**config.mk**
```make
export PLATFORM = asap7
export DESIGN_NAME = div_seq_ctrl
export DESIGN_NICKNAME = d
export VERILOG_FILES = /design/src/rtl/div_seq_ctrl.sv
export SDC_FILE = /design/constraint.sdc
export NUM_CORES = 1
export LEC_CHECK = 0
export BUFFER_PORTS_ARGS = -buffer_cell BUFx2_ASAP7_75t_R
export CORE_UTILIZATION = 29
export CORNER = BC
export DETAILED_ROUTE_END_ITERATION = 10
export GPL_ROUTABILITY_DRIVEN = 0
export PLACE_DENSITY = 0.43
export SYNTH_ARGS = -nofsm -noshare
export SYNTH_HDL_FRONTEND = slang
export SYNTH_SLANG_ARGS = --single-unit
export TNS_END_PERCENT = 20
```
**constraint.sdc**
```tcl
# times in ps, capacitances in fF
create_clock -name clk -period 560 [get_ports clk]
set_clock_uncertainty 10 [all_clocks]
set_input_delay 28 -clock clk [delete_from_list [all_inputs] [get_ports clk]]
set_output_delay 28 -clock clk [all_outputs]
set_load 2 [all_outputs]
```
**src/rtl/div_seq_ctrl.sv**
```systemverilog
// div_seq_ctrl: iterative radix-2 restoring divider and its sequencing
// controller for RV32M DIV/DIVU/REM/REMU in the EX stage.
// Optional build macro: DIV_EARLY_OUT_EN (skip the iterations when the
// dividend magnitude is below the divisor magnitude).
module div_seq_ctrl #(
    parameter int XLEN  = 32,
    parameter int CNT_W = 5
) (
    input  logic            clk,
    input  logic            rst,
    input  logic            start,
    input  logic [1:0]      op,
    input  logic [XLEN-1:0] rs1_data,
    input  logic [XLEN-1:0] rs2_data,
    input  logic [4:0]      rd_addr_in,
    input  logic            flush,
    output logic            stall,
    output logic            busy,
    output logic            done,
    output logic [XLEN-1:0] result,
    output logic [4:0]      rd_addr_out
);

    typedef enum logic [1:0] {
        IDLE = 2'd0,
        CALC = 2'd1,
        DONE = 2'd2
    } state_t;

    localparam logic [XLEN-1:0] SIGN_MIN = {1'b1, {(XLEN-1){1'b0}}};

    state_t            state_reg;
    logic [CNT_W-1:0]  cnt_reg;
    logic [XLEN-1:0]   quo_reg;
    logic [XLEN:0]     rem_reg;
    logic [XLEN-1:0]   div_reg;
    logic              sel_rem_reg;
    logic              neg_q_reg;
    logic              neg_r_reg;
    logic [4:0]        rd_reg;
    logic              done_reg;
    logic [XLEN-1:0]   result_reg;
    logic [4:0]        rd_addr_out_reg;

    // Operand decode at accept time
    logic              is_signed;
    logic              a_neg;
    logic              b_neg;
    logic [XLEN-1:0]   a_mag;
    logic [XLEN-1:0]   b_mag;
    logic              div_zero;
    logic              sign_ovf;
    logic              early_out;
    logic              accept;

    assign is_signed = ~op[0];
    assign a_neg     = is_signed & rs1_data[XLEN-1];
    assign b_neg     = is_signed & rs2_data[XLEN-1];
    assign a_mag     = a_neg ? (~rs1_data + XLEN'(1)) : rs1_data;
    assign b_mag     = b_neg ? (~rs2_data + XLEN'(1)) : rs2_data;
    assign div_zero  = (rs2_data == '0);
    assign sign_ovf  = is_signed && (rs1_data == SIGN_MIN) && (rs2_data == '1);
    assign accept    = (state_reg == IDLE) && start && !flush;

`ifdef DIV_EARLY_OUT_EN
    // A nonzero divisor larger than the dividend yields quotient 0 directly.
    assign early_out = (a_mag < b_mag);
`else
    assign early_out = 1'b0;
`endif

    // One restoring step: {rem,quo} << 1, then conditional subtract.
    // The extra top bit lets the subtraction borrow serve as the compare.
    logic [XLEN+1:0]   shift_wide;
    logic [XLEN+1:0]   sub_wide;
    logic              ge;
    logic [XLEN:0]     rem_step;
    logic [XLEN-1:0]   quo_step;
    logic [XLEN-1:0]   quo_final;
    logic [XLEN-1:0]   rem_final;

    assign shift_wide = {rem_reg, quo_reg[XLEN-1]};
    assign sub_wide   = shift_wide - {2'b00, div_reg};
    assign ge         = ~sub_wide[XLEN+1];
    assign rem_step   = ge ? sub_wide[XLEN:0] : shift_wide[XLEN:0];
    assign quo_step   = {quo_reg[XLEN-2:0], ge};
    assign quo_final  = neg_q_reg ? (~quo_step + XLEN'(1)) : quo_step;
    assign rem_final  = neg_r_reg ? (~rem_step[XLEN-1:0] + XLEN'(1)) : rem_step[XLEN-1:0];

    // Pipeline freeze while accepting or iterating; released in DONE.
    assign stall       = accept || (state_reg == CALC);
    assign busy        = (state_reg != IDLE);
    assign done        = done_reg;
    assign result      = result_reg;
    assign rd_addr_out = rd_addr_out_reg;

    // Controller FSM together with the datapath registers
    always_ff @(posedge clk) begin
        if (rst) begin
            state_reg       <= IDLE;
            cnt_reg         <= '0;
            quo_reg         <= '0;
            rem_reg         <= '0;
            div_reg         <= '0;
            sel_rem_reg     <= 1'b0;
            neg_q_reg       <= 1'b0;
            neg_r_reg       <= 1'b0;
            rd_reg          <= '0;
            done_reg        <= 1'b0;
            result_reg      <= '0;
            rd_addr_out_reg <= '0;
        end else begin
            case (state_reg)
                IDLE: begin
                    done_reg <= 1'b0;
                    if (accept) begin
                        sel_rem_reg <= op[1];
                        rd_reg      <= rd_addr_in;
                        neg_q_reg   <= a_neg ^ b_neg;
                        neg_r_reg   <= a_neg;
                        quo_reg     <= a_mag;
                        rem_reg     <= '0;
                        div_reg     <= b_mag;
                        cnt_reg     <= CNT_W'(XLEN - 1);
                        if (div_zero) begin
                            state_reg       <= DONE;
                            done_reg        <= 1'b1;
                            result_reg      <= op[1] ? rs1_data : '1;
                            rd_addr_out_reg <= rd_addr_in;
                        end else if (sign_ovf) begin
                            state_reg       <= DONE;
                            done_reg        <= 1'b1;
                            result_reg      <= op[1] ? '0 : SIGN_MIN;
                            rd_addr_out_reg <= rd_addr_in;
                        end else if (early_out) begin
                            // Sign-corrected |dividend| is the dividend itself.
                            state_reg       <= DONE;
                            done_reg        <= 1'b1;
                            result_reg      <= op[1] ? rs1_data : '0;
                            rd_addr_out_reg <= rd_addr_in;
                        end else begin
                            state_reg <= CALC;
                        end
                    end
                end
                CALC: begin
                    if (flush) begin
                        state_reg <= IDLE;
                    end else begin
                        quo_reg <= quo_step;
                        rem_reg <= rem_step;
                        cnt_reg <= cnt_reg - CNT_W'(1);
                        if (cnt_reg == '0) begin
                            state_reg       <= DONE;
                            done_reg        <= 1'b1;
                            result_reg      <= sel_rem_reg ? rem_final : quo_final;
                            rd_addr_out_reg <= rd_reg;
                        end
                    end
                end
                DONE: begin
                    // start and flush are both ignored here
                    done_reg  <= 1'b0;
                    state_reg <= IDLE;
                end
                default: begin
                    done_reg  <= 1'b0;
                    state_reg <= IDLE;
                end
            endcase
        end
    end

endmodule

```
==> results of run 1 <==
-- where the power goes --
part,total (W),switching [W],internal [W]
clock network,0.000624,0.000202,0.000422
registers,0.000465,0.0000323,0.000433
logic,0.000436,0.000209,0.000227
-- worst min-delay path: stages --
cell and delay, ps:
BUFx2 18, AO21x1 20, OA211x2 24
-- synth_stat cells (15+ instances only) --
library cell,instances,area share
AND3x1,75,0.032
AND4x1,36,0.018
BUFx2,103,0.037
XNOR2x2,115,0.090
DFFHQNx1,150,0.21
OAI21x1,30,0.017
AO21x1,99,0.042
AOI21x1,25,0.014
AO22x1,30,0.019
OA211x2,134,0.077
AND2x2,124,0.053
INVx1,104,0.022
OR4x1,25,0.012
OA21x2,110,0.055
NAND2x1,139,0.060
AO32x1,15,0.0086
OR2x2,47,0.020
AO221x1,19,0.014
OAI22x1,20,0.014
OR3x1,72,0.031
XOR2x2,57,0.045
NOR2x1,51,0.022
AOI211x1,18,0.015
-- stage by stage --
step	hold WS (ps)	area, um^2
2_1_floorplan	27.1	204
3_3_place_gp	30.5	214
3_5_place_dp	30.7	214
4_1_cts	0.143	227
5_1_grt	1.95	227
6_report	4.08	227
-- worst max path at each step --
| stage | from | end | depth (start not counted) |
|---|---|---|---|
| finish | div_reg[0] | result[27] | 17 |
| global route | div_reg[0] | result[27] | 17 |
| CTS | div_reg[0] | result[27] | 17 |
| detailed placement | rs2_data[3] | result[28] | 15 |
| global placement | rs2_data[3] | result[28] | 15 |
| floorplan | div_reg[0] | result[30] | 17 |
-- what timing repair did --
item	CTS	global route
hold buffers	63	0
endpoints found under the setup margin	0	0
gates resized for setup	0	0
hold endpoints to repair	53	0
-- cells by family (layout without fill, tap and decap cells) --
family / Yosys count / after routing / share of synthesized area
xor gates and xnor gates: 175 / 175 / 0.138
and+or+nand+nor: 605 / 605 / 0.272
buffers and inverters: 221 / 340 / 0.0655
AOI/OAI and AO/OA: 531 / 531 / 0.305
adders and majority gates: 8 / 8 / 0.00550
DFF: 150 / 150 / 0.214
-- per-layer routing --
layer | vias up | share of wire
M7 | - | 0
M6 | 0 | 0
M5 | 0 | 0.015
M4 | 69 | 0.056
M3 | 693 | 0.47
M2 | 9186 | 0.46
M1 | 6260 | -
-- layout make-up --
class / count / area (um^2)
clock buffers: 25 / 7.99
clock inverters: 5 / 0.452
flip-flops and latches: 150 / 43.7
fillers: 3287 / 466
multi-input cells: 1319 / 147
well taps: 243 / 7.09
repair buffers: 204 / 15.4
inverters: 106 / 4.68
==> results_dict.tcl, run 1 <==
set metrics [dict create \
    outcome "finished, final reports clean" \
    m3_usage 0.168 \
    clk_latency_ps 65 \
    core_um2 693 \
    rsz0062_at_grt "false" \
    track_usage 0.0872 \
    crit_type "reg2reg" \
    power_w 0.00153 \
    tightest_slew_ps 193 \
    vias 16200 \
    drt_iter0_markers 337 \
    dp_cells 1959 \
    timing.rr.start "div_reg[0]" \
    arrival_ps 556 \
    synth_nets 1766 \
    syn_area_per_cell_um2 0.121 \
    fp-row-count 97 \
    cp_max_fo 21 \
    cp.required_ps 602 \
    synthArstFlopShare 0 \
    grtUsagem2 0.220 \
    die-height_um 28.5 \
    die_area_um2 814 \
    wl_m2_mm 2.76 \
    worst_slack_ps 46.3 \
    cts_setup_buffers 0 \
    wl_m3_mm 2.82 \
    hold_viol 0 \
    fmax_mhz 1950 \
    maxCapViolCount 0 \
    max_stage_delay_ps 54 \
    ios 115 \
    startpoint_type "flop" \
    cp_top_family "compound AO/OA/AOI/OAI gates" \
    cts_made_buffers 17 \
    drc 0 \
    fin_nets 1874 \
    syn_to_final_growth_pct 10.9 \
    vias_per_cell 7.90 \
    portBuffers 114 \
    post-route-util 0.327 \
    grt_use_m4 0.0209 \
    grt_pass1_wl_mm 8.78 \
    root_buffer "BUFx8" \
    die_x_um 28.5 \
    dp_slack_ps 46.1 \
    cts_max_path_buffers 2 \
    hold_class "in2reg" \
    routedWlPerCell_um 2.92 \
    grt_pass1_vias 14400 \
    dr.pass1.iters 4 \
    ys.flop_type "DFFHQNx1" \
    slowest_stage "XNOR2x2" \
    htreeDepth 4 \
    antenna_cells 0 \
    clk_pin_slew_ps 12 \
    ant_nets 0 \
    busiest_layer "M2" \
    slew_viol_final 0 \
    synthCells 1690 \
    wl_m4_um 333 \
    cts_tree "built" \
    crit_chain "INVx1 -> AND2x2 -> FAx1 -> MAJx2 -> OA211x2 -> OA211x2 -> OA21x2 -> AOI211x1 -> XNOR2x2 -> BUFx3 -> OAI21x1 -> AOI22x1 -> AND3x1 -> AND4x1 -> OA21x2 -> OA21x2 -> OA211x2" \
    dp_hpwl_mm 4.58 \
    crit_buf_inv 2 \
    final.setup.tns_ps 0 \
    final_cell_mix "BUFx2, DFFHQNx1, NAND2x1" \
    r2r-end "result[27]" \
    yosys_warnings 1 \
    synth_area_um2 204 \
    layout_commonest_cell "BUFx2" \
    critPathCaptureType "flop" \
    rrSetupSlack_ps 46 \
    drive_above_1_share 0.477 \
    ff2ff_path_depth 17 \
    ys_ff_latch 150 \
    leakagePower_nw 166 \
    min-delay-start "rs2_data[31]" \
    slew_headroom 0.396 \
    min_to "div_reg[31]" \
    globalRoute.totalOverflow 0 \
    largest_reg_flops 33 \
    synth.distinct_cells 49 \
    fin_crit_sh 0.917 \
    routed_wl_mm 6.00 \
    synth-seq-area-share 0.214 \
    grt_max_degree 67 \
    cts.sinks 150 \
    peakVddDrop_mv 3.73 \
    hold_depth 3 \
    layout.cells.non_filler 2052 \
    powerDensity_mw_per_mm2 6730 \
    fin_crit_ps 514 \
    start_util 0.295 \
    setup_viol 0 \
]
Power figures use the tool's default switching activity.
==> run 2: changes to the inputs <==
==> constraint.sdc (replaced) <==
# times in ps, capacitances in fF
create_clock -name clk -period 560 [get_ports clk]
set_clock_uncertainty 10 [all_clocks]
set_input_delay 140 -clock clk [delete_from_list [all_inputs] [get_ports clk]]
set_output_delay 140 -clock clk [all_outputs]
set_load 2 [all_outputs]
==> results_dict.tcl, run 2 (synthesis results as in run 1) <==
set metrics [dict create \
    clk_latency_ps 64 \
    arrival_ps 554 \
    peakVddDrop_mv 3.55 \
    startpoint_type "flop" \
    leakagePower_nw 166 \
    final_cell_mix "DFFHQNx1, NAND2x1, OA211x2" \
    ios 115 \
    globalRoute.totalOverflow 0 \
    wl_m4_um 322 \
    die_area_um2 814 \
    start_util 0.295 \
    core_um2 693 \
    dp_slack_ps 0.410 \
    p_seq_frac 0.313 \
    cp_max_fo 20 \
    portBuffers 114 \
    cts_made_buffers 17 \
    clk_pin_slew_ps 11 \
    antenna_cells 0 \
    ant_nets 0 \
    p_sw_w 0.000444 \
    cts_setup_buffers 0 \
    powerDensity_mw_per_mm2 6640 \
    largest_reg_flops 33 \
    final.setup.tns_ps 0 \
    fin_crit_ps 512 \
    intPower_w 0.00104 \
    hold_class "reg2reg" \
    fmax_mhz 1950 \
    wl_m3_mm 2.83 \
    die_x_um 28.5 \
    layout_commonest_cell "DFFHQNx1" \
    dr.pass1.iters 4 \
    htreeDepth 4 \
    drt_iter0_markers 372 \
    setup_viol 0 \
    drc 0 \
    outcome "finished, final reports clean" \
    vias 16300 \
    routed_wl_mm 6.05 \
    grt_max_degree 80 \
    crit_type "reg2reg" \
    slew_viol_final 0 \
    routedWlPerCell_um 3.00 \
    cp.required_ps 603 \
    die-height_um 28.5 \
    maxCapViolCount 0 \
    critPathCaptureType "flop" \
    cts_resized 0 \
    fin_nets 1836 \
    drive_above_1_share 0.466 \
    cts_tree "built" \
    hold_viol 0 \
    syn_to_final_growth_pct 9.75 \
    track_usage 0.0878 \
    tightest_slew_ps 279 \
    cts.sinks 150 \
    fin_crit_sh 0.914 \
    sw_frac_of_total 0.298 \
    hold_depth 1 \
    ff2ff_path_depth 16 \
    slew_headroom 0.127 \
    vias_per_cell 8.07 \
    grt_pass1_vias 14300 \
    root_buffer "BUFx8" \
    p_clk_frac 0.396 \
    dp_hpwl_mm 4.66 \
    cts_hold_buf 0 \
    wl_m2_mm 2.78 \
    rsz0062_at_grt "false" \
    cts_max_path_buffers 2 \
    fp-row-count 97 \
    power_frac_comb 0.291 \
    worst_slack_ps 48.4 \
    grt_pass1_wl_mm 8.82 \
]
run 2: final timing paths:
path                                      from             end  slack (ps)
worst min register to register  rd_addr_out[0]  rd_addr_out[0]          31
worst min-delay path            rd_addr_out[0]  rd_addr_out[0]          31
worst max register to register      div_reg[0]      result[27]          48
worst max-delay path                div_reg[0]      result[27]          48
run 2: critical path, stage by stage (launching register included):
cell and delay, ps:
DFFHQNx1 46, INVx1 18, AND2x2 18, FAx1 18, MAJx2 26, OA211x2 24, OA211x2 30, OA21x2 23
AOI211x1 20, XNOR2x2 54, AND5x1 54, AND5x2 40, AO31x2 23, OA21x2 19, XOR2x2 26, AO221x1 18
OA211x2 19
run 2: stage by stage:
| stage | power (W) | hold slack (ps) | utilization | cell area, um^2 | std cells |
|---|---|---|---|---|---|
| finish | 0.00149 | 30.9 | 0.323 | 224 | 2016 |
| global route | 0.00153 | 32.9 | 0.323 | 224 | 2016 |
| CTS | 0.00150 | 31.3 | 0.323 | 224 | 2016 |
| detailed placement | 0.000909 | 31.0 | 0.312 | 216 | 1984 |
| global placement | 0.000908 | 30.3 | 0.312 | 216 | 1984 |
| floorplan | 0.000836 | 29.0 | - | 204 | 1690 |
run 2: area by class of cell:
type                    instances  area [um^2]
fillers                      3363          469
clock buffers                  26         7.42
well taps                     243         7.09
repair buffers                166         13.5
flip-flops and latches        150         43.7
multi-input cells            1319          147
clock inverters                 6        0.539
inverters                     106         4.68
run 2: layer usage:
layer,vias to the layer above,part of all wire,global-route usage
M2,9317,0.46,0.223
M3,677,0.47,0.169
M1,6188,-,-
M7,-,0,0
M5,0,0.020,0.0181
M4,78,0.053,0.0179
M6,0,0,0
run 2: power by group through the flow:
stage / combinational, W / clock [W] / sequential, W
final: 0.000433 / 0.000589 / 0.000465
after global routing: 0.000451 / 0.000612 / 0.000467
after CTS: 0.000433 / 0.000597 / 0.000465
after detailed placement: 0.000432 / 0 / 0.000477
after global placement: 0.000432 / 0 / 0.000477
after floorplan: 0.000372 / 0 / 0.000464
